### config.mk
export PLATFORM = ihp-sg13g2
export DESIGN_NAME = mc_ctrl_fsm_flat
export DESIGN_NICKNAME = d
export VERILOG_FILES = /design/src/rtl/mc_ctrl_pkg.sv /design/src/rtl/mc_ctrl_fsm_if.sv /design/src/rtl/mc_alu_decoder.sv /design/src/rtl/mc_ctrl_fsm.sv /design/src/flat_wrapper.sv
export SDC_FILE = /design/constraint.sdc
export NUM_CORES = 1
export LEC_CHECK = 0
export ABC_CLOCK_PERIOD_IN_PS = 2450
export BUFFER_PORTS_ARGS = -buffer_cell sg13g2_buf_2
export CELL_PAD_IN_SITES_DETAIL_PLACEMENT = 1
export CELL_PAD_IN_SITES_GLOBAL_PLACEMENT = 2
export CORE_MARGIN = 24
export CORE_UTILIZATION = 27
export CTS_BUF_LIST = sg13g2_buf_8
export DETAILED_ROUTE_END_ITERATION = 8
export GPL_TIMING_DRIVEN = 0
export PLACE_DENSITY = 0.88
export SYNTH_ARGS = -nofsm -noshare
export SYNTH_HDL_FRONTEND = slang
export SYNTH_SLANG_ARGS = --single-unit
### constraint.sdc
create_clock -name clock -period 2.45 [get_ports clock]
set_input_delay 0.49 -clock clock [delete_from_list [all_inputs] [get_ports clock]]
set_output_delay 0.49 -clock clock [all_outputs]
set_load 0.05 [all_outputs]
### src/rtl/mc_ctrl_pkg.sv
// mc_ctrl_pkg: shared constants for the multicycle MIPS control FSM.
// State encodings, opcode/funct values, ALU control codes and mux encodings.
// Optional feature macro used by the FSM: MC_CTRL_BNE_EN (bne support).
package mc_ctrl_pkg;

    // FSM state encodings (4-bit, exposed on the debug state output)
    localparam logic [3:0] S_FETCH  = 4'd0;
    localparam logic [3:0] S_DECODE = 4'd1;
    localparam logic [3:0] S_MEMADR = 4'd2;
    localparam logic [3:0] S_MEMRD  = 4'd3;
    localparam logic [3:0] S_MEMWB  = 4'd4;
    localparam logic [3:0] S_MEMWR  = 4'd5;
    localparam logic [3:0] S_EXEC   = 4'd6;
    localparam logic [3:0] S_ALUWB  = 4'd7;
    localparam logic [3:0] S_BRANCH = 4'd8;
    localparam logic [3:0] S_JUMP   = 4'd9;

    // Opcodes
    localparam logic [5:0] OP_RTYPE = 6'b000000;
    localparam logic [5:0] OP_J     = 6'b000010;
    localparam logic [5:0] OP_BEQ   = 6'b000100;
    localparam logic [5:0] OP_BNE   = 6'b000101;
    localparam logic [5:0] OP_LB    = 6'b100000;
    localparam logic [5:0] OP_SB    = 6'b101000;

    // R-type function fields
    localparam logic [5:0] FN_ADD = 6'b100000;
    localparam logic [5:0] FN_SUB = 6'b100010;
    localparam logic [5:0] FN_AND = 6'b100100;
    localparam logic [5:0] FN_OR  = 6'b100101;
    localparam logic [5:0] FN_SLT = 6'b101010;

    // ALU control codes
    localparam logic [2:0] ALU_ADD = 3'b010;
    localparam logic [2:0] ALU_SUB = 3'b110;
    localparam logic [2:0] ALU_AND = 3'b000;
    localparam logic [2:0] ALU_OR  = 3'b001;
    localparam logic [2:0] ALU_SLT = 3'b111;

    // PC source mux
    localparam logic [1:0] PCSRC_ALU    = 2'b00;
    localparam logic [1:0] PCSRC_ALUOUT = 2'b01;
    localparam logic [1:0] PCSRC_JUMP   = 2'b10;

    // ALU B-operand mux
    localparam logic [1:0] SRCB_REGB = 2'b00;
    localparam logic [1:0] SRCB_ONE  = 2'b01;
    localparam logic [1:0] SRCB_IMM  = 2'b10;
    localparam logic [1:0] SRCB_BOFF = 2'b11;

endpackage

### src/rtl/mc_ctrl_fsm_if.sv
// mc_ctrl_fsm_if: IR/datapath/memory-side signals of the control FSM.
// Handshake: mem_ready is sampled only while the FSM requests memory
// (FETCH, MEMRD, MEMWR); a request is held until mem_ready=1 in that cycle.
// master = the control FSM, slave = datapath/memory side.
interface mc_ctrl_fsm_if #(parameter int BEATS = 4);
    logic [5:0]       op;
    logic [5:0]       funct;
    logic             zero;
    logic             mem_ready;
    logic [BEATS-1:0] ir_write;
    logic             mem_read;
    logic             mem_write;
    logic             iord;
    logic             pc_write;
    logic             branch;
    logic             pc_en;
    logic [1:0]       pc_src;
    logic             alu_src_a;
    logic [1:0]       alu_src_b;
    logic [2:0]       alu_control;
    logic             reg_write;
    logic             mem_to_reg;
    logic             reg_dst;
    logic             aluout_en;
    logic             mdr_en;
    logic             illegal_op;
    logic [3:0]       state;

    modport master (
        input  op, funct, zero, mem_ready,
        output ir_write, mem_read, mem_write, iord, pc_write, branch, pc_en,
               pc_src, alu_src_a, alu_src_b, alu_control, reg_write,
               mem_to_reg, reg_dst, aluout_en, mdr_en, illegal_op, state
    );

    modport slave (
        output op, funct, zero, mem_ready,
        input  ir_write, mem_read, mem_write, iord, pc_write, branch, pc_en,
               pc_src, alu_src_a, alu_src_b, alu_control, reg_write,
               mem_to_reg, reg_dst, aluout_en, mdr_en, illegal_op, state
    );
endinterface

### src/rtl/mc_alu_decoder.sv
// mc_alu_decoder: R-type funct field to ALU control; unknown funct adds.
module mc_alu_decoder
    import mc_ctrl_pkg::*;
(
    input  logic [5:0] funct,
    output logic [2:0] alu_control
);
    // Map funct to ALU operation, falling back to add
    always_comb begin
        case (funct)
            FN_SUB:  alu_control = ALU_SUB;
            FN_AND:  alu_control = ALU_AND;
            FN_OR:   alu_control = ALU_OR;
            FN_SLT:  alu_control = ALU_SLT;
            default: alu_control = ALU_ADD;
        endcase
    end
endmodule

### src/rtl/mc_ctrl_fsm.sv
// mc_ctrl_fsm: multicycle MIPS control FSM with multi-beat instruction fetch.
// The interface BEATS parameter must equal INSTR_W/BUS_W.
// Optional macro MC_CTRL_BNE_EN adds bne (op 000101) through the BRANCH state.
module mc_ctrl_fsm
    import mc_ctrl_pkg::*;
#(
    parameter int BUS_W   = 8,
    parameter int INSTR_W = 32
) (
    input  logic          clock,
    input  logic          reset,
    mc_ctrl_fsm_if.master bus
);
    localparam int BEATS = INSTR_W / BUS_W;
    localparam int BW    = (BEATS > 1) ? $clog2(BEATS) : 1;
    localparam logic [BW-1:0] LAST_BEAT = BW'(BEATS - 1);

    logic [3:0]    state_q, state_n;
    logic [BW-1:0] beat_q, beat_n;
    logic          fetch_accept;
    logic          take;
    logic [2:0]    exec_alu;

    // A fetch beat completes only when memory answers; never while reset is held
    assign fetch_accept = (state_q == S_FETCH) && bus.mem_ready && !reset;

    mc_alu_decoder u_alu_dec (
        .funct       (bus.funct),
        .alu_control (exec_alu)
    );

`ifdef MC_CTRL_BNE_EN
    logic bne_q;

    // Remember whether the instruction being branched on is bne
    always_ff @(posedge clock or posedge reset) begin
        if (reset)                    bne_q <= 1'b0;
        else if (state_q == S_DECODE) bne_q <= (bus.op == OP_BNE);
    end

    assign take = bne_q ? ~bus.zero : bus.zero;
`else
    assign take = bus.zero;
`endif

    // State and beat registers
    always_ff @(posedge clock or posedge reset) begin
        if (reset) begin
            state_q <= S_FETCH;
            beat_q  <= '0;
        end else begin
            state_q <= state_n;
            beat_q  <= beat_n;
        end
    end

    // Next-state and beat counter sequencing
    always_comb begin
        state_n = S_FETCH;
        beat_n  = beat_q;
        case (state_q)
            S_FETCH: begin
                state_n = S_FETCH;
                if (fetch_accept) begin
                    if (beat_q == LAST_BEAT) begin
                        beat_n  = '0;
                        state_n = S_DECODE;
                    end else begin
                        beat_n = beat_q + 1'b1;
                    end
                end
            end
            S_DECODE: begin
                case (bus.op)
                    OP_LB, OP_SB: state_n = S_MEMADR;
                    OP_RTYPE:     state_n = S_EXEC;
                    OP_BEQ:       state_n = S_BRANCH;
`ifdef MC_CTRL_BNE_EN
                    OP_BNE:       state_n = S_BRANCH;
`endif
                    OP_J:         state_n = S_JUMP;
                    default:      state_n = S_FETCH;
                endcase
            end
            S_MEMADR: state_n = (bus.op == OP_SB) ? S_MEMWR : S_MEMRD;
            S_MEMRD:  state_n = bus.mem_ready ? S_MEMWB : S_MEMRD;
            S_MEMWR:  state_n = bus.mem_ready ? S_FETCH : S_MEMWR;
            S_EXEC:   state_n = S_ALUWB;
            default:  state_n = S_FETCH;
        endcase
    end

    // Moore control decode plus the mem_ready/zero gated outputs
    always_comb begin
        bus.ir_write    = '0;
        bus.mem_read    = 1'b0;
        bus.mem_write   = 1'b0;
        bus.iord        = 1'b0;
        bus.pc_write    = 1'b0;
        bus.branch      = 1'b0;
        bus.pc_src      = PCSRC_ALU;
        bus.alu_src_a   = 1'b0;
        bus.alu_src_b   = SRCB_REGB;
        bus.alu_control = ALU_ADD;
        bus.reg_write   = 1'b0;
        bus.mem_to_reg  = 1'b0;
        bus.reg_dst     = 1'b0;
        bus.aluout_en   = 1'b0;
        bus.mdr_en      = 1'b0;
        bus.illegal_op  = 1'b0;
        case (state_q)
            S_FETCH: begin
                bus.mem_read  = 1'b1;
                bus.alu_src_b = SRCB_ONE;
                if (fetch_accept) begin
                    bus.ir_write = BEATS'(1) << beat_q;
                    bus.pc_write = 1'b1;
                end
            end
            S_DECODE: begin
                bus.alu_src_b = SRCB_BOFF;
                bus.aluout_en = 1'b1;
                case (bus.op)
                    OP_LB, OP_SB, OP_RTYPE, OP_BEQ, OP_J: bus.illegal_op = 1'b0;
`ifdef MC_CTRL_BNE_EN
                    OP_BNE:  bus.illegal_op = 1'b0;
`endif
                    default: bus.illegal_op = 1'b1;
                endcase
            end
            S_MEMADR: begin
                bus.alu_src_a = 1'b1;
                bus.alu_src_b = SRCB_IMM;
                bus.aluout_en = 1'b1;
            end
            S_MEMRD: begin
                bus.mem_read = 1'b1;
                bus.iord     = 1'b1;
                bus.mdr_en   = bus.mem_ready;
            end
            S_MEMWB: begin
                bus.reg_write  = 1'b1;
                bus.mem_to_reg = 1'b1;
            end
            S_MEMWR: begin
                bus.mem_write = 1'b1;
                bus.iord      = 1'b1;
            end
            S_EXEC: begin
                bus.alu_src_a   = 1'b1;
                bus.alu_src_b   = SRCB_REGB;
                bus.aluout_en   = 1'b1;
                bus.alu_control = exec_alu;
            end
            S_ALUWB: begin
                bus.reg_write = 1'b1;
                bus.reg_dst   = 1'b1;
            end
            S_BRANCH: begin
                bus.alu_src_a   = 1'b1;
                bus.alu_src_b   = SRCB_REGB;
                bus.alu_control = ALU_SUB;
                bus.branch      = 1'b1;
                bus.pc_src      = PCSRC_ALUOUT;
            end
            S_JUMP: begin
                bus.pc_write = 1'b1;
                bus.pc_src   = PCSRC_JUMP;
            end
            default: ;
        endcase
    end

    assign bus.pc_en = bus.pc_write | (bus.branch & take);
    assign bus.state = state_q;

endmodule

### src/flat_wrapper.sv
// flat-port wrapper written by rule: the top's interface ports become plain ports
module mc_ctrl_fsm_flat import mc_ctrl_pkg::*;
#(
    parameter int BUS_W   = 8,
    parameter int INSTR_W = 32
)
  (clock, reset, bus_op, bus_funct, bus_zero, bus_mem_ready, bus_ir_write, bus_mem_read, bus_mem_write, bus_iord, bus_pc_write, bus_branch, bus_pc_en, bus_pc_src, bus_alu_src_a, bus_alu_src_b, bus_alu_control, bus_reg_write, bus_mem_to_reg, bus_reg_dst, bus_aluout_en, bus_mdr_en, bus_illegal_op, bus_state);
  mc_ctrl_fsm_if #(.BEATS(4)) bus_i ();
  input  logic clock;
  input  logic reset;
  input wire logic [$bits(bus_i.op)-1:0] bus_op;
  input wire logic [$bits(bus_i.funct)-1:0] bus_funct;
  input wire logic [$bits(bus_i.zero)-1:0] bus_zero;
  input wire logic [$bits(bus_i.mem_ready)-1:0] bus_mem_ready;
  output wire logic [$bits(bus_i.ir_write)-1:0] bus_ir_write;
  output wire logic [$bits(bus_i.mem_read)-1:0] bus_mem_read;
  output wire logic [$bits(bus_i.mem_write)-1:0] bus_mem_write;
  output wire logic [$bits(bus_i.iord)-1:0] bus_iord;
  output wire logic [$bits(bus_i.pc_write)-1:0] bus_pc_write;
  output wire logic [$bits(bus_i.branch)-1:0] bus_branch;
  output wire logic [$bits(bus_i.pc_en)-1:0] bus_pc_en;
  output wire logic [$bits(bus_i.pc_src)-1:0] bus_pc_src;
  output wire logic [$bits(bus_i.alu_src_a)-1:0] bus_alu_src_a;
  output wire logic [$bits(bus_i.alu_src_b)-1:0] bus_alu_src_b;
  output wire logic [$bits(bus_i.alu_control)-1:0] bus_alu_control;
  output wire logic [$bits(bus_i.reg_write)-1:0] bus_reg_write;
  output wire logic [$bits(bus_i.mem_to_reg)-1:0] bus_mem_to_reg;
  output wire logic [$bits(bus_i.reg_dst)-1:0] bus_reg_dst;
  output wire logic [$bits(bus_i.aluout_en)-1:0] bus_aluout_en;
  output wire logic [$bits(bus_i.mdr_en)-1:0] bus_mdr_en;
  output wire logic [$bits(bus_i.illegal_op)-1:0] bus_illegal_op;
  output wire logic [$bits(bus_i.state)-1:0] bus_state;
  assign bus_i.op = bus_op;
  assign bus_i.funct = bus_funct;
  assign bus_i.zero = bus_zero;
  assign bus_i.mem_ready = bus_mem_ready;
  assign bus_ir_write = bus_i.ir_write;
  assign bus_mem_read = bus_i.mem_read;
  assign bus_mem_write = bus_i.mem_write;
  assign bus_iord = bus_i.iord;
  assign bus_pc_write = bus_i.pc_write;
  assign bus_branch = bus_i.branch;
  assign bus_pc_en = bus_i.pc_en;
  assign bus_pc_src = bus_i.pc_src;
  assign bus_alu_src_a = bus_i.alu_src_a;
  assign bus_alu_src_b = bus_i.alu_src_b;
  assign bus_alu_control = bus_i.alu_control;
  assign bus_reg_write = bus_i.reg_write;
  assign bus_mem_to_reg = bus_i.mem_to_reg;
  assign bus_reg_dst = bus_i.reg_dst;
  assign bus_aluout_en = bus_i.aluout_en;
  assign bus_mdr_en = bus_i.mdr_en;
  assign bus_illegal_op = bus_i.illegal_op;
  assign bus_state = bus_i.state;
  mc_ctrl_fsm #(.BUS_W(BUS_W), .INSTR_W(INSTR_W)) u_core (.clock(clock), .reset(reset), .bus(bus_i));
endmodule
* Word level (Yosys, flattened, before mapping)
Cells that the tools add are included.
Widths: inputs -> output; s select.
** Storage, ports and cells
- Output and inout bits :: 28
- Register bits :: 6
** Cells by class
- Shift-type cells :: 1
- Add/sub/neg operators :: 1
- Bitwise gates (word level) :: 2
- Multiplexer cells :: 28
- Reductions and logical operators :: 13
- Eq/ne operators :: 18
** Operator list (count)
- $eq 6x6->1 const B :: 6
- $pmux 4 s6 :: 1
- $eq 4x3->1 const B :: 4
- $pmux 4 s4 :: 1
- $mux 1 :: 14
- $mux 4 :: 3
- $pmux 3 s4 :: 1
- $mux 3 :: 3
- $eq 4x2->1 const B :: 2
- $eq 4x4->1 const B :: 2
- $reduce_or 2->1 :: 4
- $eq 6x2->1 const B :: 1
- $eq 6x3->1 const B :: 1
- $logic_not 6->1 :: 1
- $pmux 2 s3 :: 1
- $pmux 3 s2 :: 1
- $reduce_or 3->1 :: 2
- $reduce_or 5->1 :: 1
- $eq 4x1->1 const B :: 1
- $logic_not 4->1 :: 1
- $pmux 2 s2 :: 1
- $shl 1x2->4 const A :: 1
- $add 2x1->2 const B :: 1
- $eq 2x2->1 const B :: 1
- other kinds (7) :: 8

* Depth between registers and ports, before layout
Gate-level depths: netlist (run 1).
- Word-level depth :: 6
- Gate-level depth with buffers :: 6
- Mapped depth without buffers :: 4

* Hierarchy
Synthesis (run 1) repeated with hierarchy kept, for this count alone.
** Second synthesis, totals
- Cells, all modules :: 102
- Area total of the unflattened synthesis :: 1231.9 um^2
** By module, submodules not included
- mc_ctrl_fsm :: area an instance 1144.8 um^2, times used 1, cells each 93
- mc_alu_decoder :: area an instance 87.1 um^2, times used 1, cells each 9

* Least setup slack after synthesis (run 1)
No wires, ideal clock.
- Kind :: reg2out
- Start :: register u_core.state_q[2], in the netlist u_core.bus.state[2]
- End :: output port bus_reg_write
- Slack :: 0.447 ns
- Path buffers :: 1
- Arrival :: 1.513 ns
- Required time :: 1.960 ns
- Stages on the path, launching flop included :: 5
- Path through :: dfrbpq_1 -> buf_4 -> nand2_1 -> nor3_1 -> or2_1
** On the way
- Word-level cells in the longest chain between the ends :: 3
- Elaborated cells between the ends (all ways) :: 4
- Classes of those cells :: 2 x eq/ne; 1 x mux; 1 x reduce/logical
** Ends and longest elaborated chain
- from (decl) :: line mc_ctrl_fsm.sv:18 : logic [3:0] state_q, state_n;
- from (signal assigned) :: line mc_ctrl_fsm.sv:52 : state_q <= state_n;
- $eq 4x3->1 :: line mc_ctrl_fsm.sv:111 : case (state_q)
- $reduce_or 2->1 (no line) (*)
- $mux 1 (*) :: line mc_ctrl_fsm.sv:111
- to (decl) :: line flat_wrapper.sv:26 : output wire logic [$bits(bus_i.reg_write)-1:0] bus_reg_write;
Every way passes the cells marked *; elsewhere a longest branch is shown, timed or not.

* Final worst setup path (run 1)
- Start :: register u_core.state_q[2], in the netlist u_core.bus.state[2]
- End :: output port bus_alu_control[0]
** On the way
- Word-level cells in the longest chain between the ends :: 2
- Elaborated cells between the ends (all ways) :: 3
- Classes of those cells :: 2 x eq/ne; 1 x mux
** Ends and longest elaborated chain
- $eq 4x4->1 / $eq 4x3->1 (equally long branches) :: line mc_ctrl_fsm.sv:111
- $pmux 3 s2 (*) :: line mc_ctrl_fsm.sv:111
- to (decl) :: line flat_wrapper.sv:25 : output wire logic [$bits(bus_i.alu_control)-1:0] bus_alu_control;
Marked as above.

==> results.ini, run 1 <==
[run_status]
status = finished, final reports clean

[setup_path]
r2r_cells = 6
cp_data_required_time_ns = 1.96
cpPeakStageDelay_ns = 0.21
worst-path-buf-inv = 3
r2r-end = u_core.bus.state[0]$_DFF_PP0_
r2r_setup_slack_ns = 1.39
start_kind = flip-flop
crit_type = reg2out
crit_chain = buf_4 > buf_1 > nand2_1 > nor4_2 > nor2b_1 > buf_2
crit_fanout = 8
cp_top_family = simple AND/OR/NAND/NOR gates
end_kind = primary output
r2r-start = u_core.bus.state[2]$_DFF_PP0_
critPathSlowestCell = dfrbpq_1
crit_arrival_ns = 1.24

[clock_network]
cts_buffers = 3
clockRootBuffer = buf_8
cts_tree = built
htree_levels = 1
worstSkewPairLatency_ns = 0.12
postCtsSetupRepairBufs = 0
cts_resized = 0
clock_sinks = 6
clock_path_buffers = 2
path_clk_slew_ns = 0.02
postCtsHoldBufs = 0

[synth]
ys_seq_area_share_pct = 24.8
ys.flop_type = dfrbpq_1
synth_top_area_cell = dfrbpq_1
postSynthAreaPerCell_um2 = 12.1
synth_most_common_cell = nor2_1
yosysWarnings = 1
synth_common_cells = 12 x nor2_1, 9 x inv_1, 9 x nor3_1, 7 x nand2b_1
yosysTopAreaCellShare_pct = 24.8
ys_top_cells_by_area = dfrbpq_1 25%, nor2_1 7.3%, nor3_1 6.9%
netlist_area_um2 = 1190
yosysUniqueCellTypes = 28
syn-num-nets = 114
synth_cells = 98
ys_ff_latch = 6

[die]
initial_core_util_pct = 29.6
core_um2 = 4010
tap-cell-count = 0
die_area_um2 = 13100
num_io_pins = 44
rows = 16
dieWidth_um = 114
die_h_um = 114

[detailed_routing]
drt-pass1-iter-count = 4
drc = 0
via_per_inst = 5.57
vias = 819
drt_iter0_markers = 47
drt_wl_total_um = 3950
drtAntennaViolNets = 0
routedWlPerCell_um = 26.9

[hold_path]
hold_path_end = u_core.beat_q[1]$_DFFE_PP0P_
hold_path_startpoint = u_core.beat_q[1]$_DFFE_PP0P_
hold_path.class = reg2reg
holdPathStages = 1

[power_and_ir_drop]
p_per_area_nw_per_um2 = 369
vdd_drop_max_mv = 1.81
seqPwrFrac_pct = 30.7
pwr-share-comb_pct = 50.1
p_switching_uw = 247
internal_power_uw = 369
p_clk_share_pct = 19.2
p_leak_uw = 0.140
p_sw_share_pct = 40.1

[finish]
antenna_cells = 0
finalCoreUtilization_pct = 41.7
fin_nets = 165
drive_above_1_share_pct = 36.1
area.growth.synth_to_final_pct = 40.7

[sta]
grt_setup_unrepaired = false
setup_tns_ns = 0
setup_viol = 0
clock.fmax_mhz = 578
slew_headroom_pct = 89.6
period_needed_ns = 1.73
tightest_slew_ns = 0.260
drv_fanout = 0
fin_crit_sh_pct = 70.6
slew_viol_final = 0
fin_hold_ws_ns = 0.324
hold_viol = 0
skew_ns = 0.000256

[grt]
overflow = 0
antenna_found_initial = 0
grt_pass1_vias = 876
grt_pass1_wl_um = 6010
grt_max_degree = 9
grt_util_all_layers_pct = 4.32

[job]
cap_viol_max_count = 0

[placement]
io_buffers = 43
detailed_place_hpwl_um = 3320
gp_congestion = 0.534

## metrics by stage
step | instances | cell area [µm²] | total power, µW | setup slack (ns)
after floorplan | 98 | 1190 | 410 | 0.447
after CTS | 147 | 1670 | 625 | 0.704
after global placement | 141 | 1580 | 495 | 0.759
after global routing | 147 | 1670 | 656 | 0.604
final | 147 | 1670 | 616 | 0.719
after detailed placement | 144 | 1600 | 503 | 0.728
## worst max path at each step
stage	startpoint	cells after the start	end	slack, ns
floorplan	u_core.bus.state[2]$_DFF_PP0_	4	bus_reg_write	0.45
global placement	reset	6	bus_pc_en	0.76
detailed placement	reset	5	bus_ir_write[2]	0.73
CTS	u_core.bus.state[2]$_DFF_PP0_	6	bus_alu_control[2]	0.70
global route	u_core.bus.state[2]$_DFF_PP0_	6	bus_alu_control[0]	0.60
finish	u_core.bus.state[2]$_DFF_PP0_	6	bus_alu_control[0]	0.72
## state kept, by name (all words and copies together), names as in the netlist
name and count:
u_core.beat_q 2, u_core.bus.state 4
## worst reg2reg max path, stage delays in order (launching register included)
cell and delay, ns:
dfrbpq_1 0.20, buf_4 0.09, buf_1 0.13, or2_1 0.18, nor2_2 0.12, nand4_1 0.15
nand3b_1 0.07
## metal layers
metal | vias up | wire [µm] | share of wire (%) | track usage (%)
Metal5 | - | 0 | 0 | 0
Metal4 | 0 | 61 | 1.5 | 0
Metal2 | 369 | 2220 | 56 | 11.7
Metal1 | 434 | - | - | -
Metal3 | 16 | 1670 | 42 | 6.29
## area by class of cell
type,count,area (µm²)
Fill cell,314,2340
Multi-Input combinational cell,78,775
Timing Repair Buffer,46,412
Sequential cell,6,294
Clock buffer,3,70.8
Buffer,5,68.9
Inverter,9,49.0
## cell families after synthesis
group	Yosys count	share of synthesized area [%]
AND/OR/NAND/NOR	58	46.5
flip-flops	6	24.8
XOR/XNOR	4	4.89
multiplexers	1	1.53
buffers and inverters	14	9.94
AO/OA/AOI/OAI	15	12.4
## power groups by stage
stage / sequential [µW] / clock [µW] / combinational (µW)
CTS: 190 / 120 / 316
global route: 193 / 125 / 337
finish: 189 / 118 / 308
floorplan: 200 / 0 / 209
detailed placement: 190 / 0 / 313
global placement: 188 / 0 / 307
## placed cells by master, fill, tap and decap left out, types with 2 or more instances in the layout
master,synthesis,layout
nor3_1,9,9
a22oi_1,2,2
inv_1,9,9
a21o_1,2,2
dfrbpq_1,6,6
nand3_1,6,6
and2_1,2,2
nand2_1,4,4
or2_1,3,3
xnor2_1,3,3
buf_2,1,44
nand3b_1,3,3
buf_4,2,2
buf_8,1,4
nor2b_1,4,4
and3_1,2,2
o21ai_1,5,5
nor4_2,2,2
a21oi_1,6,6
nor2_1,12,12
buf_1,1,4
nand2b_1,7,7
No activity file was read; power rests on OpenSTA's default activity.
==> run 2: changes to the inputs <==
--- a/config.mk
+++ b/config.mk
@@ -5,16 +5,16 @@
 export SDC_FILE = /design/constraint.sdc
 export NUM_CORES = 1
 export LEC_CHECK = 0
-export ABC_CLOCK_PERIOD_IN_PS = 2450
+export ABC_CLOCK_PERIOD_IN_PS = 1700
 export BUFFER_PORTS_ARGS = -buffer_cell sg13g2_buf_2
 export CELL_PAD_IN_SITES_DETAIL_PLACEMENT = 1
 export CELL_PAD_IN_SITES_GLOBAL_PLACEMENT = 2
 export CORE_MARGIN = 24
-export CORE_UTILIZATION = 27
+export CORE_UTILIZATION = 25
 export CTS_BUF_LIST = sg13g2_buf_8
 export DETAILED_ROUTE_END_ITERATION = 8
 export GPL_TIMING_DRIVEN = 0
-export PLACE_DENSITY = 0.88
+export PLACE_DENSITY = 0.82
 export SYNTH_ARGS = -nofsm -noshare
 export SYNTH_HDL_FRONTEND = slang
 export SYNTH_SLANG_ARGS = --single-unit
==> constraint.sdc (replaced) <==
create_clock -name clock -period 1.7 [get_ports clock]
set_input_delay 0.34 -clock clock [delete_from_list [all_inputs] [get_ports clock]]
set_output_delay 0.34 -clock clock [all_outputs]
set_load 0.05 [all_outputs]
==> run 2 against run 1 <==
  * Final cell count unchanged
  * Clock skew about the same
  * Combinational power increased by 47%
  * Die area up 4.6%
  * Sequential power grew 44%
  * Register-to-register slack got worse by 0.78 ns
  * Sequential share of layout area fell by 0.30 points
  * Via count rose by 0.85%
  * Total power is 46% higher
  * Clock power up 44%
  * Critical path type unchanged
==> results.ini, run 2 (synthesized netlist as in run 1, its figures left out) <==
[run_status]
status = finished, final reports clean

[finish]
seqCellArea_um2 = 294  ; unchanged
fillCellCount = 349  ; +11%
antenna_cells = 0  ; unchanged
finish.instance_area_um2 = 1700  ; +1.7%
finalCoreUtilization_pct = 38.5  ; -3.2 points
mostFrequentLayoutCells = 44 x buf_2, 11 x nor2_1, 9 x inv_1
multi_input_area_um2 = 804  ; +3.7%
layout_commonest_cell = buf_2
drive_above_1_share_pct = 39.5  ; +3.4 points
fin_nets = 165  ; unchanged
area.growth.synth_to_final_pct = 43.1
largest_reg_flops = 4  ; unchanged

[detailed_routing]
drtAntennaViolNets = 0  ; unchanged
vias = 826  ; +0.85%
drt-pass1-iter-count = 4  ; unchanged
via_per_inst = 5.62  ; +0.85%
routedWlPerCell_um = 26.6  ; -1.0%
drt_iter0_markers = 51  ; +8.5%
drt_wl_total_um = 3910  ; -1.0%
drc = 0  ; unchanged

[grt]
grt_pass1_wl_um = 6060  ; +0.72%
grt_pass1_vias = 920  ; +5.0%
grt_util_all_layers_pct = 3.93  ; -0.39 points
antenna_found_initial = 0  ; unchanged
overflow = 0  ; unchanged
grt_max_degree = 9  ; unchanged

[clock_network]
path_clk_slew_ns = 0.02  ; about the same
postCtsSetupRepairBufs = 0  ; unchanged
cts_tree = built
clockRootBuffer = buf_8
worstSkewPairLatency_ns = 0.12  ; about the same
postCtsHoldBufs = 0  ; unchanged
clock_path_buffers = 2  ; unchanged
htree_levels = 1  ; unchanged
cts_buffers = 3  ; unchanged
clock_sinks = 6  ; unchanged

[setup_path]
r2r_setup_slack_ns = 0.61  ; -0.78 ns
cp_data_required_time_ns = 1.36  ; -0.60 ns
end_kind = primary output
r2r-start = u_core.bus.state[2]$_DFF_PP0_
r2r-end = u_core.bus.state[0]$_DFF_PP0_
r2r_cells = 6  ; unchanged
crit_arrival_ns = 1.20  ; -0.04 ns
crit_fanout = 8  ; unchanged
crit_type = reg2out
start_kind = flip-flop

[job]
cap_viol_max_count = 0  ; unchanged

[die]
die_area_um2 = 13700  ; +4.6%
dieWidth_um = 117  ; +2.3%
rows = 17  ; +1
num_io_pins = 44  ; unchanged
initial_core_util_pct = 26.9  ; -2.7 points
tap-cell-count = 0  ; unchanged
die_h_um = 117  ; +2.3%
core_um2 = 4410  ; +10%

[placement]
gp_congestion = 0.584  ; +9.4%
placed_cell_area_um2 = 1620  ; +1.6%
post-place-ws_ns = 0.215  ; -0.512 ns
detailed_place_hpwl_um = 3370  ; +1.5%
io_buffers = 43  ; unchanged

[hold_path]
hold_path_startpoint = u_core.beat_q[1]$_DFFE_PP0P_
hold_path_end = u_core.beat_q[1]$_DFFE_PP0P_
hold_path.class = reg2reg
holdPathStages = 1  ; unchanged

[sta]
fin_hold_ws_ns = 0.328  ; +0.00410 ns
clock.fmax_mhz = 650
hold_viol = 0  ; unchanged
grt_setup_unrepaired = false
tightest_slew_ns = 0.272  ; +0.0125 ns
fin_crit_sh_pct = 90.5
period_needed_ns = 1.54
setup_viol = 0  ; unchanged
setup_tns_ns = 0  ; unchanged
slew_viol_final = 0  ; unchanged
slew_headroom_pct = 89.1  ; -0.50 points
fin_ws_ns = 0.161  ; -0.558 ns
drv_fanout = 0  ; unchanged
skew_ns = 0.000435  ; +0.000179 ns

[power_and_ir_drop]
p_per_area_nw_per_um2 = 527  ; +43%
vdd_drop_max_mv = 2.82  ; +55%
p_leak_uw = 0.163  ; +17%

==> run 2: worst max-delay path by stage <==
stage	startpoint	endpoint	slack (ns)	cells past startpoint
2_1_floorplan	u_core.bus.state[1]$_DFF_PP0_	bus_pc_en	0.02	5
3_3_place_gp	u_core.bus.state[3]$_DFF_PP0_	bus_alu_control[0]	0.30	5
3_5_place_dp	u_core.bus.state[2]$_DFF_PP0_	bus_alu_control[2]	0.22	6
4_1_cts	u_core.bus.state[2]$_DFF_PP0_	bus_alu_control[2]	0.08	6
5_1_grt	u_core.bus.state[2]$_DFF_PP0_	bus_alu_control[0]	0.04	6
6_report	u_core.bus.state[2]$_DFF_PP0_	bus_alu_control[2]	0.16	6
==> run 2: stage by stage <==
step	instances	power, µW
global route	147	952
finish	147	896
floorplan	98	594
detailed placement	144	732
CTS	147	908
global placement	141	717
==> run 2: cell type report <==
class | count | area share [%]
buffer | 5 | 4.06
clock buffer | 3 | 4.17
inverter | 9 | 2.88
multi-input combinational | 78 | 47.3
sequential | 6 | 17.3
timing repair buffer | 46 | 24.3
==> run 2: worst max-delay path: stages, from the launching register on <==
cell and delay (ns):
dfrbpq_1 0.21, buf_4 0.12, buf_1 0.16, nand2_2 0.13, nor4_2 0.17, a21o_1 0.15, buf_2 0.14
==> run 2: repair_timing <==
action / in CTS / in global routing
setup endpoints to repair: 0 / 2
hold endpoints to repair: 0 / 0
resized for setup: 0 / 1
==> run 2: layer usage <==
layer / up-vias / track usage (%) / wire (µm)
Metal5: - / 0 / 0
Metal3: 10 / 6.29 / 1940
Metal4: 0 / 0.203 / 70
Metal2: 380 / 9.64 / 1900
Metal1: 436 / - / -
==> run 2: where the power goes <==
group	switching, µW	internal [µW]	total [µW]
sequential	26.9	245	272
combinational	296	157	454
clock	40.8	129	170
==> run 3: changes to the inputs <==
--- a/config.mk
+++ b/config.mk
@@ -14,7 +14,9 @@
 export CTS_BUF_LIST = sg13g2_buf_8
 export DETAILED_ROUTE_END_ITERATION = 8
 export GPL_TIMING_DRIVEN = 0
+export MAX_ROUTING_LAYER = Metal4
 export PLACE_DENSITY = 0.82
+export SLEW_MARGIN = 20
 export SYNTH_ARGS = -nofsm -noshare
 export SYNTH_HDL_FRONTEND = slang
 export SYNTH_SLANG_ARGS = --single-unit
==> run 3 against run 2 <==
  * Total power about the same
  * Sequential share of layout area unchanged
  * Design area unchanged
  * Clock skew about the same
  * Via count up 0.97%
  * Global-route usage up 1.5 points
  * Non-clock buffer count unchanged
  * Sequential power about the same
  * Worst hold slack worse by 0.0020 ns
  * Register-to-register slack about the same
  * Sequential cell count unchanged
  * Final cell count unchanged
  * Largest cell class unchanged
  * Highest routed layer unchanged
==> results.ini, run 3 (synthesized netlist as in run 1, its figures left out) <==
[run_status]
status = finished, final reports clean

[detailed_routing]
drt_wl_total_um = 3910  ; about the same
drc = 0  ; unchanged
via_per_inst = 5.67  ; +0.97%
drtAntennaViolNets = 0  ; unchanged
drt_iter0_markers = 46  ; -9.8%
dr_wl_metal3_um = 1940  ; +0.36%
routedWlPerCell_um = 26.6  ; about the same
vias = 834  ; +0.97%
wl_metal2_um = 1910  ; +0.63%
drt-pass1-iter-count = 4  ; unchanged
wl_metal4_um = 48  ; -31%

[setup_path]
crit_arrival_ns = 1.20  ; about the same
critPathSlowestCell = dfrbpq_1
cpPeakStageDelay_ns = 0.21  ; about the same
start_kind = flip-flop
cp_data_required_time_ns = 1.36  ; about the same
r2r_cells = 6  ; unchanged
r2r-start = u_core.bus.state[2]$_DFF_PP0_
r2r_setup_slack_ns = 0.61  ; about the same
crit_fanout = 8  ; unchanged
crit_chain = buf_4 > buf_1 > nand2_2 > nor4_2 > nor2b_1 > buf_2
r2r-end = u_core.bus.state[0]$_DFF_PP0_
crit_type = reg2out
end_kind = primary output

[clock_network]
worstSkewPairLatency_ns = 0.12  ; about the same
clock_sinks = 6  ; unchanged
path_clk_slew_ns = 0.02  ; about the same
cts_buffers = 3  ; unchanged
clockRootBuffer = buf_8
clock_path_buffers = 2  ; unchanged
postCtsSetupRepairBufs = 0  ; unchanged
htree_levels = 1  ; unchanged
postCtsHoldBufs = 0  ; unchanged
cts_tree = built
cts_resized = 0  ; unchanged

[sta]
skew_ns = 0.000196  ; -0.000239 ns
fin_hold_ws_ns = 0.326  ; -0.00199 ns
fin_crit_sh_pct = 90.6  ; +0.11 points
setup_tns_ns = 0  ; unchanged
setup_viol = 0  ; unchanged
slew_viol_final = 0  ; unchanged
drv_fanout = 0  ; unchanged
hold_viol = 0  ; unchanged
tightest_slew_ns = 0.279  ; +0.00686 ns
clock.fmax_mhz = 649  ; -0.13%
grt_setup_unrepaired = false
slew_headroom_pct = 88.9  ; -0.27 points
period_needed_ns = 1.54  ; +0.00194 ns

[placement]
detailed_place_hpwl_um = 3370  ; unchanged
gp_congestion = 0.731  ; +25%
io_buffers = 43  ; unchanged

[finish]
drive_above_1_share_pct = 39.5  ; unchanged
layout_commonest_cell = buf_2
fin_nets = 165  ; unchanged
largest_reg_flops = 4  ; unchanged
mostFrequentLayoutCells = 44 x buf_2, 11 x nor2_1, 9 x inv_1
antenna_cells = 0  ; unchanged
area.growth.synth_to_final_pct = 43.1  ; unchanged

[die]
initial_core_util_pct = 26.9  ; unchanged
rows = 17  ; unchanged
tap-cell-count = 0  ; unchanged
dieWidth_um = 117  ; unchanged
num_io_pins = 44  ; unchanged
core_um2 = 4410  ; unchanged
die_h_um = 117  ; unchanged
die_area_um2 = 13700  ; unchanged

[hold_path]
hold_path_end = u_core.beat_q[1]$_DFFE_PP0P_
holdPathStages = 1  ; unchanged
hold_path.class = reg2reg
hold_path_startpoint = u_core.beat_q[1]$_DFFE_PP0P_

[grt]
antenna_found_initial = 0  ; unchanged
grt_pass1_wl_um = 6040  ; -0.25%
grt_util_all_layers_pct = 5.45  ; +1.5 points
grt_max_degree = 9  ; unchanged
grt_pass1_vias = 925  ; +0.54%
overflow = 0  ; unchanged

[power_and_ir_drop]
p_per_area_nw_per_um2 = 527  ; about the same
p_leak_uw = 0.163  ; unchanged
vdd_drop_max_mv = 2.84  ; +0.59%

[job]
cap_viol_max_count = 0  ; unchanged

==> run 3: worst max-delay path: cells and delay by family (launching register included) <==
family                 cells  cell delay (ns)
buffers and inverters      3             0.44
and+or+nand+nor            3             0.44
DFF                        1             0.21
==> run 3: report_power, final <==
part | switching (µW) | internal (µW)
Clock | 41.0 | 129
Combinational | 297 | 157
Sequential | 26.4 | 245
==> run 3: per-layer routing <==
layer,vias to the layer above,share of wire [%],global-route usage [%]
Metal1,437,-,-
Metal3,4,50,6.29
Metal4,0,1.2,0.203
Metal5,-,0,-
Metal2,393,49,9.61
==> run 3: worst max-delay path by stage <==
| stage | startpoint | to | slack, ns | cells past startpoint |
|---|---|---|---|---|
| 3_5_place_dp | u_core.bus.state[2]$_DFF_PP0_ | bus_alu_control[2] | 0.22 | 6 |
| 4_1_cts | u_core.bus.state[2]$_DFF_PP0_ | bus_alu_control[2] | 0.08 | 6 |
| 5_1_grt | u_core.bus.state[2]$_DFF_PP0_ | bus_alu_control[0] | 0.04 | 6 |
| 2_1_floorplan | u_core.bus.state[1]$_DFF_PP0_ | bus_pc_en | 0.02 | 5 |
| 6_report | u_core.bus.state[2]$_DFF_PP0_ | bus_alu_control[0] | 0.16 | 6 |
| 3_3_place_gp | u_core.bus.state[3]$_DFF_PP0_ | bus_alu_control[0] | 0.30 | 5 |
==> run 3: final cells by class <==
class                           instances  area (µm²)
Inverter                                9        49.0
Timing Repair Buffer                   46         412
Fill cell                             349        2710
Sequential cell                         6         294
Clock buffer                            3        70.8
Buffer                                  5        68.9
Multi-Input combinational cell         78         804
==> run 3: stage by stage <==
stage / instances / power [µW] / worst slack [ns] / instance area (µm²) / utilization (%)
after floorplan: 98 / 594 / 0.0211 / 1210 / -
after global placement: 141 / 717 / 0.297 / 1600 / 36.3
after detailed placement: 144 / 732 / 0.215 / 1620 / 36.8
after CTS: 147 / 908 / 0.0826 / 1690 / 38.4
after global routing: 147 / 952 / 0.0433 / 1700 / 38.5
final: 147 / 896 / 0.159 / 1700 / 38.5
